===== config.mk =====
export PLATFORM = asap7
export DESIGN_NAME = core_scoreboard
export DESIGN_NICKNAME = d
export VERILOG_FILES = /design/src/rtl/core_scoreboard.sv
export SDC_FILE = /design/constraint.sdc
export NUM_CORES = 1
export LEC_CHECK = 0
export BUFFER_PORTS_ARGS = -buffer_cell BUFx2_ASAP7_75t_R
export CAP_MARGIN = 30
export CORE_MARGIN = 0.5
export CORE_UTILIZATION = 35
export CORNER = TC
export DETAILED_ROUTE_END_ITERATION = 6
export PLACE_DENSITY = 0.53
export SYNTH_ARGS = -nofsm -noshare
export SYNTH_HDL_FRONTEND = slang
export SYNTH_SLANG_ARGS = --single-unit

===== constraint.sdc =====
# times in ps, capacitances in fF
create_clock -name CLK -period 730 [get_ports CLK]
set_input_delay 73 -clock CLK [delete_from_list [all_inputs] [get_ports CLK]]
set_output_delay 73 -clock CLK [all_outputs]
set_load 3 [all_outputs]

===== src/rtl/core_scoreboard.sv =====
// core_scoreboard: in-order issue scoreboard between decode and execute/FPU.
// Tracks outstanding writes to the integer and FP register files. Issue is
// held while a source or destination is pending, or while the in-flight cap
// is reached. Stall cycles are counted, and a sticky flag records bad
// writebacks.
module core_scoreboard #(
    parameter int MAX_OUT = 8,
    parameter int CNT_W   = 6
) (
    input  logic             CLK,
    input  logic             RST,
    input  logic             ISSUE_VALID,
    output logic             ISSUE_READY,
    input  logic [4:0]       RS1_NUM,
    input  logic [4:0]       RS2_NUM,
    input  logic             RS1_USE,
    input  logic             RS2_USE,
    input  logic             RS1_F,
    input  logic             RS2_F,
    input  logic [4:0]       RD_NUM,
    input  logic             RD_WEN,
    input  logic             FRD_WEN,
    input  logic             WB_VALID,
    input  logic [4:0]       WB_NUM,
    input  logic             FWB_VALID,
    input  logic [4:0]       FWB_NUM,
    output logic [CNT_W-1:0] PEND_CNT,
    output logic [31:0]      STALL_CNT,
    output logic             WB_ERR
);

    logic [31:0]      ipend, fpend;
    logic [31:0]      iwb_mask, fwb_mask;
    logic [31:0]      ieff, feff;
    logic [31:0]      ipend_nxt, fpend_nxt;
    logic [CNT_W-1:0] cnt_nxt;
    logic             rs1_haz, rs2_haz, waw_i, waw_f, full;
    logic             new_dest, issue, set_i, set_f;
    logic             iwb_hit, fwb_hit, wb_bad;

    // Hazard detection against pending state with this cycle's writeback
    // already removed, so a result landing now unblocks its consumer now.
    always_comb begin
        iwb_mask = WB_VALID  ? (32'd1 << WB_NUM)  : 32'd0;
        fwb_mask = FWB_VALID ? (32'd1 << FWB_NUM) : 32'd0;
        ieff     = ipend & ~iwb_mask;
        feff     = fpend & ~fwb_mask;
        rs1_haz  = RS1_USE && (RS1_F ? feff[RS1_NUM] : ieff[RS1_NUM]);
        rs2_haz  = RS2_USE && (RS2_F ? feff[RS2_NUM] : ieff[RS2_NUM]);
        waw_i    = RD_WEN  && ieff[RD_NUM];
        waw_f    = FRD_WEN && feff[RD_NUM];
        new_dest = FRD_WEN || (RD_WEN && (RD_NUM != 5'd0));
        // No credit from a same-cycle writeback: the registered count is used.
        full     = new_dest && (PEND_CNT == CNT_W'(MAX_OUT));
        ISSUE_READY = !(rs1_haz || rs2_haz || waw_i || waw_f || full);
        issue    = ISSUE_VALID && ISSUE_READY;
        // FP destination wins if decode flags both files.
        set_f    = issue && FRD_WEN;
        set_i    = issue && RD_WEN && !FRD_WEN && (RD_NUM != 5'd0);
    end

    // Next pending vectors and count; a set on the same register as a
    // writeback overrides the clear.
    always_comb begin
        iwb_hit   = WB_VALID  && ipend[WB_NUM];
        fwb_hit   = FWB_VALID && fpend[FWB_NUM];
        wb_bad    = (WB_VALID && !iwb_hit) || (FWB_VALID && !fwb_hit);
        ipend_nxt = (ipend & ~(iwb_hit ? iwb_mask : 32'd0))
                  | (set_i ? (32'd1 << RD_NUM) : 32'd0);
        fpend_nxt = (fpend & ~(fwb_hit ? fwb_mask : 32'd0))
                  | (set_f ? (32'd1 << RD_NUM) : 32'd0);
        ipend_nxt[0] = 1'b0;
        cnt_nxt   = PEND_CNT + CNT_W'(set_i || set_f)
                  - CNT_W'(iwb_hit) - CNT_W'(fwb_hit);
    end

    // State registers: pending bits, counters and the sticky error flag.
    always_ff @(posedge CLK) begin
        if (RST) begin
            ipend     <= '0;
            fpend     <= '0;
            PEND_CNT  <= '0;
            STALL_CNT <= '0;
            WB_ERR    <= 1'b0;
        end else begin
            ipend    <= ipend_nxt;
            fpend    <= fpend_nxt;
            PEND_CNT <= cnt_nxt;
            if (ISSUE_VALID && !ISSUE_READY && (STALL_CNT != 32'hFFFF_FFFF))
                STALL_CNT <= STALL_CNT + 32'd1;
            if (wb_bad)
                WB_ERR <= 1'b1;
        end
    end

endmodule


Word level (Yosys, flattened, before mapping) --
Cells that the tools add are included.
Word-level totals: bits in registers 103, input port bits 36, output and inout bits 40, word-level logic and storage cells 83
Cells by class: add/subtract/negate cells 4, magnitude comparators 5, equality and inequality tests 2, shifts and indexed selects 3, muxes and demuxes 24, bitwise gates (word level) 10, reduce and logical (&&, ||, !) cells 29
Operators by type and width (number):
- $mux 32 | 6
- $and 32x32->32 | 4
- $not 32->32 | 4
- $shl 1x5->32 const A | 3
- $or 32x32->32 | 2
- $bmux 1 s5 | 8
- $add 32x1->32 const B | 1
- $ne 32x32->1 const B | 1
- $lt 5x6->1 const B | 5
- $logic_and 1x1->1 | 17
- $sub 6x1->6 | 2
- $mux 1 | 10
- $logic_or 1x1->1 | 7
- $add 6x1->6 | 1
- $eq 6x4->1 const B | 1
- $reduce_bool 5->1 | 1
- $logic_not 1->1 | 4

Depth between registers and ports, before layout --
Gate-level depths: netlist of the first run.
depth after elaboration 21, mapped depth 20, depth with buffers taken out 18

Worst setup path after synthesis of the first run --
OpenSTA, ideal clock, no wires.
kind input to register, start in WB_NUM[1], end reg PEND_CNT[5], library setup time 17.3 ps, data arrival time 617.6 ps, setup slack 95.1 ps, cell stages on the path 18, buffers on the path 3, cell sequence BUFx2 > BUFx2 > BUFx2 > OA211x2 > OR3x1 > OA211x2 > OR3x1 > AND3x1 > INVx1 > FAx1 > OR2x2 > NOR2x1 > AND2x2 > FAx1 > NOR2x1 > AO32x1 > XNOR2x2 > AND2x2
On the way: word-level cells in the longest chain between the ends 21, elaborated cells on any way between the ends 32
RTL lines:
- start, declared | line 24 | input logic [4:0] WB_NUM,
- $shl 1x5->32 | line 44 | iwb_mask = WB_VALID ? (32'd1 << WB_NUM) : 32'd0;
- $mux 32 | line 44
- $not 32->32 | line 46 | ieff = ipend & ~iwb_mask;
- $and 32x32->32 | line 46
- $bmux 1 s5 (on tied branches) | line 48, 49
- $mux 1 (on tied branches) (2 in a row) | line 48, 49
- $logic_and 1x1->1 (on tied branches) | line 48, 49
- $logic_or 1x1->1 (4 in a row) | line 55 | ISSUE_READY = !(rs1_haz || rs2_haz || waw_i || waw_f || full);
- $logic_not 1->1 | line 55
- $logic_and 1x1->1 | line 56 | issue = ISSUE_VALID && ISSUE_READY;
- $logic_and 1x1->1 (3 in a row) | line 59 | set_i = issue && RD_WEN && !FRD_WEN && (RD_NUM != 5'd0);
- $logic_or 1x1->1 | line 73 | cnt_nxt = PEND_CNT + CNT_W'(set_i || set_f)
- $add 6x1->6 | line 73
- $sub 6x1->6 (*) (2 in a row) | line 74 | - CNT_W'(iwb_hit) - CNT_W'(fwb_hit);
- end signal, assigned | line 88 | PEND_CNT <= cnt_nxt;
- end, declared | line 27 | output logic [CNT_W-1:0] PEND_CNT,
Every way passes the cells marked *; elsewhere a longest branch is shown, timed or not. The select of a mux whose other input is x is not followed. A chain may end at the register's enable or synchronous reset.

Worst setup path in the final report of the first run --
start in FWB_NUM[0], end out ISSUE_READY
On the way: word-level cells in the longest chain between the ends 13, elaborated cells on any way between the ends 20
RTL lines:
- start, declared | line 26 | input logic [4:0] FWB_NUM,
- $shl 1x5->32 (*) | line 45 | fwb_mask = FWB_VALID ? (32'd1 << FWB_NUM) : 32'd0;
- $mux 32 (*) | line 45
- $not 32->32 (*) | line 47 | feff = fpend & ~fwb_mask;
- $and 32x32->32 (*) | line 47
- $bmux 1 s5 (on tied branches) | line 48, 49
- $mux 1 (on tied branches) (2 in a row) | line 48, 49
- $logic_and 1x1->1 (on tied branches) | line 48, 49
- $logic_or 1x1->1 (2 in a row) | line 55
- $logic_or 1x1->1 (*) (2 in a row) | line 55
- $logic_not 1->1 (*) | line 55
- end, declared | line 13 | output logic ISSUE_READY,
Marks and branches as above.

==> results of run 1 <==
-- layer usage --
layer,track usage,share of wire,up-vias,wire length (um)
M3,0.231,0.46,919,1920
M4,0.0392,0.12,89,516
M7,0,0,-,0
M2,0.292,0.39,6269,1610
M5,0.0251,0.023,0,96
M1,-,-,4231,-
M6,0,0,0,0
-- cell usage in the layout, fill, tap and decap left out, types with 2 or more instances in the layout --
master,Yosys,final
NOR3x1,4,4
OR4x1,43,43
BUFx2,61,75
OA211x2,37,37
AO32x1,23,23
OA31x2,5,5
AND5x1,13,13
AO31x2,5,5
AOI211x1,8,8
AOI21x1,24,24
OAI21x1,20,20
OA22x2,8,8
AND2x2,52,52
BUFx10,0,2
AOI22x1,2,2
AO211x2,4,4
XNOR2x2,11,11
AND3x1,46,46
BUFx4,0,9
AO21x1,67,67
AO221x1,35,35
NOR2x1,141,141
INVx1,113,113
OR5x1,20,20
AOI221x1,2,2
AO222x2,5,5
NAND2x1,79,79
OAI22x1,2,2
OA222x2,5,5
FAx1,2,2
BUFx3,15,24
DFFHQNx1,102,102
INVx2,5,5
OR2x2,31,31
AND4x1,33,33
AO22x1,2,2
OR3x1,44,44
OA21x2,72,72
-- cell type report --
| cell class | instances | area share |
|---|---|---|
| Inverter | 119 | 0.0384 |
| Tap cell | 142 | 0.0299 |
| Timing Repair Buffer | 99 | 0.0552 |
| Clock buffer | 14 | 0.0141 |
| Multi-Input combinational cell | 853 | 0.645 |
| Clock inverter | 2 | 0.00284 |
| Sequential cell | 102 | 0.215 |
-- power groups by stage --
stage	clock network [mW]	registers, mW	logic [mW]
floorplan	0	0.183	0.108
global placement	0	0.187	0.123
detailed placement	0	0.187	0.123
CTS	0.116	0.180	0.123
global route	0.122	0.180	0.128
finish	0.115	0.180	0.124
-- critical path, stage by stage --
cell and delay [ps]:
BUFx2 28, BUFx3 37, NOR2x1 21, BUFx3 34
AND4x1 46, NOR3x1 21, OR4x1 42, AND5x1 25
OR4x1 39, AO32x1 36, OR3x2 42, BUFx3 34
INVx4 19, BUFx2 27
-- through the flow --
step / hold slack [ps] / setup slack, ps / power [mW] / std cells
2_1_floorplan: 54.6 / 95.1 / 0.290 / 1155
3_3_place_gp: 56.7 / 60.7 / 0.310 / 1315
3_5_place_dp: 57.1 / 56.2 / 0.310 / 1315
4_1_cts: 52.0 / 129 / 0.420 / 1331
5_1_grt: 51.3 / 111 / 0.430 / 1331
6_report: 50.3 / 123 / 0.419 / 1331
-- kinds of logic (layout without fill, tap and decap cells) --
kind of cell,count (synthesis),after routing,synth area share
simple gates,509,509,0.360
flops,102,102,0.228
xor+xnor,13,13,0.0161
compound gates,329,329,0.304
buf+inv,200,234,0.0899
fa+ha+maj,2,2,0.00312
-- flip-flops by register name (all words and copies together), names as in the netlist --
signal and count:
STALL_CNT 32, PEND_CNT 6, WB_ERR 1, fpend 32, ipend 31
-- worst paths after layout --
check	endpoint	depth (start not counted)
worst max register to register	PEND_CNT[5]$_SDFF_PP0_	17
worst min-delay path	STALL_CNT[21]$_SDFFE_PP0P_	2
worst max-delay path	ISSUE_READY	14
worst min register to register	STALL_CNT[31]$_SDFFE_PP0P_	1
==> flow_metrics.tcl, run 1 <==
set metrics [dict create \
    dr.pass1.iters 4 \
    worst_pin_slew_ps 244 \
    post-route-period-util 0.832 \
    drc 0 \
    hold_start "RST" \
    fin_util 0.375 \
    grt_first_pass_wirelength_um 6030 \
    comb_power_share 0.296 \
    powerDensity_mw_per_mm2 3030 \
    ctsRootBufferMaster "BUFx4" \
    first_global_vias 10000 \
    gp_congestion 0.644 \
    grt_max_degree 55 \
    finalSetupTns_ps 0 \
    synth_area_leader_cell "DFFHQNx1" \
    setup-violations-final 0 \
    grt_usage 0.121 \
    synth_area_sq_um 131 \
    status "finished clean" \
    synth-seq-cells 102 \
    post_drt_wl_per_cell_um 3.12 \
    cts.sinks 102 \
    power_leakage_nw 121 \
    grt_setup_unrepaired "no" \
    ir_drop_v 0.00124 \
    p_sw_mw 0.143 \
    ys_seq_area_frac 0.228 \
    wl_um 4150 \
    drv_slew 0 \
    cts_buffer_depth 2 \
    num_antenna_cells 0 \
    post_dp_cell_area_sq_um 136 \
    synth_nets 1193 \
    row_count 71 \
    nets 1222 \
    worstPathRequired_ps 657 \
    vias 11500 \
    postCtsSetupBuffers 0 \
    drive_above_1_share 0.304 \
    crit_path_end_kind "output port" \
    synth_area_leaders "DFFHQNx1 (23%), NOR2x1 (9.4%), OA21x2 (5.6%)" \
    portBuffers 75 \
    sw_frac_of_total 0.341 \
    die_h_um 20.3 \
    critPathKind "in -> out" \
    vias_per_cell 8.65 \
    dp_hpwl_um 3070 \
    drtAntennaViolNets 0 \
    p_seq_frac 0.429 \
    cp-startpoint "FWB_NUM[0]" \
    worstSkewPairLatency_ps 73 \
    syn_inst 1155 \
    cts-buffers-inserted 9 \
    clock.fmax_mhz 1650 \
    htreeDepth 3 \
    multi_input_area_sq_um 89.2 \
    synth_cell_types 47 \
    drtIter0Drc 393 \
    ys_warn_count 1 \
    final.setup_skew_ps 7.33 \
    fp.dieW_um 20.3 \
    cts_tree "done" \
    synth_top_area_share 0.228 \
    ff_latch_area_sq_um 29.7 \
    dieArea_sq_um 413 \
    ys_top_cells_by_count "NOR2x1 (141), INVx1 (113), DFFHQNx1 (102), NAND2x1 (79), OA21x2 (72)" \
    clkTransAtPathRegs_ps 32 \
    holdBufCountCts 0 \
    slew_headroom 0.239 \
    grt-ovfl-total 0 \
    cts_resized 0 \
    clkPwrFrac 0.275 \
    worstHoldPathType "in -> reg" \
    timing.rr.start "fpend[16]$_SDFF_PP0_" \
    startpoint_type "primary input" \
    ff2ff_setup_slack_ps 148 \
    fillers 1860 \
    synth.most_common_cell "NOR2x1" \
    async_reset_ff_frac 0 \
    maxCapViolCount 0 \
    synth_ff_type "DFFHQNx1" \
    period_needed_ps 607 \
    cp.arrival_ps 534 \
    core_sq_um 370 \
    design_area_sq_um 138 \
    hold_viol 0 \
    cp_max_fo 13 \
    initial_core_util 0.354 \
    ios 76 \
    p_int_mw 0.276 \
    area_growth_pct 5.89 \
    avgSynthCellArea_sq_um 0.113 \
]
Power figures use the tool's default switching activity.
==> run 2, diff against run 1 <==
--- a/config.mk
+++ b/config.mk
@@ -11,7 +11,7 @@
 export CORE_UTILIZATION = 35
 export CORNER = TC
 export DETAILED_ROUTE_END_ITERATION = 6
-export PLACE_DENSITY = 0.53
+export PLACE_DENSITY = 0.55
 export SYNTH_ARGS = -nofsm -noshare
 export SYNTH_HDL_FRONTEND = slang
 export SYNTH_SLANG_ARGS = --single-unit
==> constraint.sdc (replaced) <==
# times in ps, capacitances in fF
create_clock -name CLK -period 500 [get_ports CLK]
set_input_delay 50 -clock CLK [delete_from_list [all_inputs] [get_ports CLK]]
set_output_delay 50 -clock CLK [all_outputs]
set_load 3 [all_outputs]
==> run 2 against run 1 <==
Against the previous run: the run now ends with setup timing unresolved; power rose by 50%; clock power is 20% higher; critical path depth up 1; hold slack got worse by 17 ps; register-to-register slack worse by 180 ps; critical path type unchanged.
==> flow_metrics.tcl, run 2 (synthesis results as in run 1) <==
set metrics [dict create \
    drtIter0Drc 443 \
    final_common_cell "BUFx3" \
    grt_setup_unrepaired "yes" \
    post-route-period-util 1.07 \
    maxCapViolCount 0 \
    vias 12600 \
    die_h_um 20.3 \
    grt_usage 0.126 \
    cp.arrival_ps 485 \
    drive_above_1_share 0.431 \
    initial_core_util 0.354 \
    wl_um 4330 \
    final_cell_mix "BUFx3 (239), NOR2x1 (140), INVx1 (110), DFFHQNx1 (102), NAND2x1 (78)" \
    final.setup_skew_ps 6.66 \
    power_leakage_nw 164 \
    vias_per_cell 7.95 \
    portBuffers 75 \
    cts.sinks 102 \
    slew_headroom 0.274 \
    grt_max_degree 42 \
    dieArea_sq_um 413 \
    hold_viol 0 \
    r2r-end "PEND_CNT[5]$_SDFF_PP0_" \
    ff_latch_area_sq_um 29.7 \
    critPathBufInv 7 \
    fp.dieW_um 20.3 \
    grt-ovfl-total 0 \
    wl_m3_um 2040 \
    grt_first_pass_wirelength_um 6370 \
    nets 1472 \
    status "finished with violations" \
    powerDensity_mw_per_mm2 3880 \
    min_to "PEND_CNT[4]$_SDFF_PP0_" \
    timing.rr.start "fpend[19]$_SDFF_PP0_" \
    dp_hpwl_um 3380 \
    top_regs "STALL_CNT (32), fpend (32), ipend (31)" \
    drtAntennaViolNets 0 \
    crit_path_end_kind "output port" \
    cts_buffer_depth 2 \
    area_growth_pct 24.0 \
    startpoint_type "primary input" \
    max_stage_delay_ps 61 \
    critPathKind "in -> out" \
    num_antenna_cells 0 \
    ctsRootBufferMaster "BUFx4" \
    ff2ff_setup_slack_ps -31 \
    drv_slew 0 \
    cts_tree "done" \
    clkTransAtPathRegs_ps 29 \
    cp_top_family "simple AND/OR/NAND/NOR gates" \
    cts-buffers-inserted 9 \
    drc 0 \
    worstPathRequired_ps 450 \
    slowest_stage "OR5x1" \
    clock.fmax_mhz 1870 \
    min_path_cells 2 \
    rr_worst_depth 17 \
    row_count 71 \
    ios 76 \
    dr.pass1.iters 5 \
    timing.hold.ws_ps 33.5 \
    first_global_vias 11100 \
    hold_start "RST" \
    worstSkewPairLatency_ps 73 \
    wl_m2_um 1630 \
    htreeDepth 3 \
    setup-violations-final 3 \
    post_drt_wl_per_cell_um 2.74 \
    multi_input_area_sq_um 89.6 \
    ir_drop_v 0.00173 \
    gp_congestion 0.652 \
    p_total_mw 0.629 \
    fin_ws_ps -34.8 \
    violations "setup timing" \
    worstPathCellList "BUFx2 -> BUFx6f -> OR2x2 -> OR5x1 -> AO21x1 -> OR4x1 -> AND3x1 -> OR4x1 -> AO32x1 -> OR3x2 -> BUFx6f -> BUFx6f -> INVx5 -> BUFx3 -> BUFx3" \
    period_needed_ps 535 \
    core_sq_um 370 \
    wl_m4_um 599 \
    worst_pin_slew_ps 232 \
    cp_max_fo 14 \
    worstHoldPathType "in -> reg" \
    crit_top_cell "BUFx6f" \
    fillers 1994 \
]
[run 2: how the worst max path moves through the flow]
stage               cells past startpoint                      to                 start
floorplan                              20  PEND_CNT[5]$_SDFF_PP0_            FWB_NUM[1]
global placement                       19  PEND_CNT[5]$_SDFF_PP0_            FWB_NUM[1]
detailed placement                     19  PEND_CNT[5]$_SDFF_PP0_            FWB_NUM[1]
CTS                                    14             ISSUE_READY  fpend[21]$_SDFF_PP0_
global route                           17  PEND_CNT[5]$_SDFF_PP0_  fpend[19]$_SDFF_PP0_
finish                                 15             ISSUE_READY            FWB_NUM[1]
[run 2: final cells by class]
cell class / instances / area share
Multi-Input combinational cell: 853 / 0.553
Timing Repair Buffer: 349 / 0.195
Sequential cell: 102 / 0.183
Inverter: 119 / 0.0334
Tap cell: 142 / 0.0255
Clock buffer: 12 / 0.00836
Clock inverter: 2 / 0.00117
[run 2: what timing repair did]
action,CTS,global route
endpoints found under the hold margin,0,0
gates resized for setup,10,3
hold buffers,0,0
setup buffers,6,3
pin swaps,6,7
endpoints found under the setup margin,3,25
[run 2: routing by layer]
layer | GRT usage | vias to the layer above
M1 | - | 4728
M2 | 0.302 | 6757
M3 | 0.248 | 994
M4 | 0.0438 | 76
M5 | 0.0210 | 2
M6 | 0 | 0
M7 | 0 | -
[run 2: stage by stage]
step,util,instance area (sq um),setup WS [ps],TNS (ps),cells
detailed placement,0.431,159,-84.0,-5003,1556
global route,0.439,162,-48.9,-131,1579
global placement,0.431,159,-76.9,-4623,1556
floorplan,-,132,-74.4,-164,1155
finish,0.439,162,-34.8,-89.4,1579
CTS,0.438,162,-29.2,-77.0,1576
[run 2: power by group]
group	internal (mW)	switching, mW
logic	0.112	0.116
clock network	0.0506	0.0875
registers	0.251	0.0114
[run 2: worst register-to-register path, stage by stage (launching register included)]
cell	delay, ps
DFFHQNx1	68
NAND2x1	13
OA211x2	35
OR3x1	29
OA211x2	35
AO21x1	23
OR2x2	25
AND3x4	29
INVx4	10
FAx1	49
OR2x2	31
NOR2x1	13
AND2x2	23
FAx1	35
NOR2x1	18
AO32x1	35
XNOR2x2	29
AND2x2	20
==> run 3, diff against run 2 <==
--- a/config.mk
+++ b/config.mk
@@ -8,10 +8,10 @@
 export BUFFER_PORTS_ARGS = -buffer_cell BUFx2_ASAP7_75t_R
 export CAP_MARGIN = 30
 export CORE_MARGIN = 0.5
-export CORE_UTILIZATION = 35
+export CORE_UTILIZATION = 55
 export CORNER = TC
 export DETAILED_ROUTE_END_ITERATION = 6
-export PLACE_DENSITY = 0.55
+export PLACE_DENSITY = 0.79
 export SYNTH_ARGS = -nofsm -noshare
 export SYNTH_HDL_FRONTEND = slang
 export SYNTH_SLANG_ARGS = --single-unit
==> run 3 against run 2 <==
Against the previous run: the flow still finishes with violations (setup timing); final cell count decreased by 2.6%; fmax increased by 1.9%; sequential share of layout area increased by 0.22 points; count of clock-buffer cells in the layout decreased by 3; non-clock buffer count decreased by 13; clock skew increased by 0.27 ps; cell area decreased by 1.2%; die area decreased by 35%; hold slack improved by 1.7 ps.
==> flow_metrics.tcl, run 3 (synthesis results as in run 1) <==
set metrics [dict create \
    status "finished with violations" \
    violations "setup timing" \
    ir_drop_v 0.00157 \
    dp_hpwl_um 3080 \
    grt_max_degree 73 \
    comb_power_share 0.353 \
    holdBufCountCts 0 \
    drive_above_1_share 0.421 \
    rr_worst_depth 17 \
    critPathKind "reg -> out" \
    cp.arrival_ps 475 \
    clock.fmax_mhz 1900 \
    wl_m4_um 743 \
    wl_m2_um 1250 \
    wl_m3_um 1840 \
    portBuffers 75 \
    crit_path_end_kind "output port" \
    grt_first_pass_wirelength_um 5870 \
    final_cell_mix "BUFx3 (235), NOR2x1 (140), INVx1 (113), DFFHQNx1 (102), NAND2x1 (78)" \
    fillers 1192 \
    row_count 56 \
    worstSkewPairLatency_ps 73 \
    cp_max_fo 5 \
    dr.pass1.iters 4 \
    p_sw_mw 0.226 \
    nets 1459 \
    cts-buffers-inserted 9 \
    dp.cells 1514 \
    p_seq_frac 0.415 \
    first_global_vias 11200 \
    post-route-period-util 1.05 \
    dieArea_sq_um 270 \
    cts_buffer_depth 2 \
    worstHoldPathType "in -> reg" \
    p_int_mw 0.406 \
    r2r-end "PEND_CNT[5]$_SDFF_PP0_" \
    cp-startpoint "fpend[25]$_SDFF_PP0_" \
    final.setup_skew_ps 6.93 \
    clkPwrFrac 0.232 \
    clkTransAtPathRegs_ps 37 \
    crit_end "ISSUE_READY" \
    slew_headroom 0.299 \
    htreeDepth 3 \
    ff2ff_setup_slack_ps -21 \
    drtAntennaViolNets 0 \
    vias_per_cell 8.39 \
    wl_um 3910 \
    worstPathRequired_ps 450 \
    num_antenna_cells 0 \
    power_leakage_nw 160 \
    period_needed_ps 525 \
    sw_frac_of_total 0.357 \
    fp.dieW_um 16.4 \
    top_regs "STALL_CNT (32), fpend (32), ipend (31)" \
    core_sq_um 232 \
    drtIter0Drc 394 \
    final_common_cell "BUFx3" \
    drv_slew 0 \
    post_drt_wl_per_cell_um 2.54 \
    p_total_mw 0.632 \
    hold_start "RST" \
    place_ws_ps -72.5 \
    initial_core_util 0.564 \
    area_growth_pct 22.5 \
    die_h_um 16.4 \
    grt_setup_unrepaired "yes" \
    setup-violations-final 3 \
    timing.rr.start "fpend[19]$_SDFF_PP0_" \
    timing.hold.ws_ps 35.2 \
    worst_pin_slew_ps 224 \
    gp_congestion 0.674 \
    vias 12900 \
    grt-ovfl-total 0 \
    highest_layer "M5" \
    grt_usage 0.174 \
    instances_no_fill 1538 \
    maxCapViolCount 0 \
    cts_tree "done" \
    ctsRootBufferMaster "BUFx4" \
    startpoint_type "flop" \
    hold_viol 0 \
    fin_ws_ps -25.1 \
    drc 0 \
    cts.sinks 102 \
    ios 76 \
    powerDensity_mw_per_mm2 3940 \
]
run 3: cell types whose count changed in the layout (fill, tap and decap cells not counted), sizes merged:
cell,previous run,this run
CKINVDC,0,3
INV,121,123
BUF,361,345
run 3: power groups by stage:
stage | clock [mW] | combinational [mW] | sequential (mW)
2_1_floorplan | 0 | 0.159 | 0.267
5_1_grt | 0.152 | 0.230 | 0.263
4_1_cts | 0.145 | 0.219 | 0.262
3_3_place_gp | 0 | 0.210 | 0.273
6_report | 0.146 | 0.223 | 0.262
3_5_place_dp | 0 | 0.212 | 0.273
run 3: critical path, cell delays in order (launching register included):
cell	delay, ps
DFFHQNx1	64
INVx1	24
AND3x1	21
AO32x1	29
OR4x1	37
AO32x1	35
AO21x1	26
AO222x2	40
OR3x2	38
BUFx6f	20
BUFx3	22
INVx4	9
BUFx3	17
BUFx3	20
run 3: worst min path at each step:
| stage | endpoint | slack [ps] | depth (start not counted) |
|---|---|---|---|
| 2_1_floorplan | STALL_CNT[31]$_SDFFE_PP0P_ | 55 | 1 |
| 3_3_place_gp | STALL_CNT[31]$_SDFFE_PP0P_ | 59 | 1 |
| 3_5_place_dp | STALL_CNT[31]$_SDFFE_PP0P_ | 59 | 1 |
| 4_1_cts | ipend[27]$_SDFF_PP0_ | 42 | 4 |
| 5_1_grt | PEND_CNT[4]$_SDFF_PP0_ | 38 | 3 |
| 6_report | PEND_CNT[4]$_SDFF_PP0_ | 35 | 3 |
run 3: layer usage:
| metal | GRT usage | vias to the layer above |
|---|---|---|
| M5 | 0.0272 | 0 |
| M7 | 0 | - |
| M3 | 0.342 | 1406 |
| M1 | - | 4703 |
| M4 | 0.0696 | 126 |
| M6 | 0 | 0 |
| M2 | 0.409 | 6665 |
run 3: repair_timing:
| item | CTS | global route |
|---|---|---|
| gates resized for setup | 5 | 0 |
| pin swaps | 10 | 3 |
| endpoints found under the setup margin | 3 | 3 |
| setup buffers | 7 | 1 |
run 3: through the flow:
step	util	setup TNS [ps]	instance area, sq um
2_1_floorplan	-	-164	132
5_1_grt	0.691	-87.2	160
3_5_place_dp	0.677	-4458	157
4_1_cts	0.690	-53.3	160
6_report	0.691	-59.1	160
3_3_place_gp	0.677	-4009	157
run 3: cell type report:
cell class	instances	area, sq um	area share
clock buffer	9	0.919	0.00574
clock inverter	7	1.43	0.00892
inverter	119	5.32	0.0332
multi-input combinational	853	89.5	0.559
sequential	102	29.7	0.186
tap	112	3.27	0.0204
timing repair buffer	336	30.0	0.187
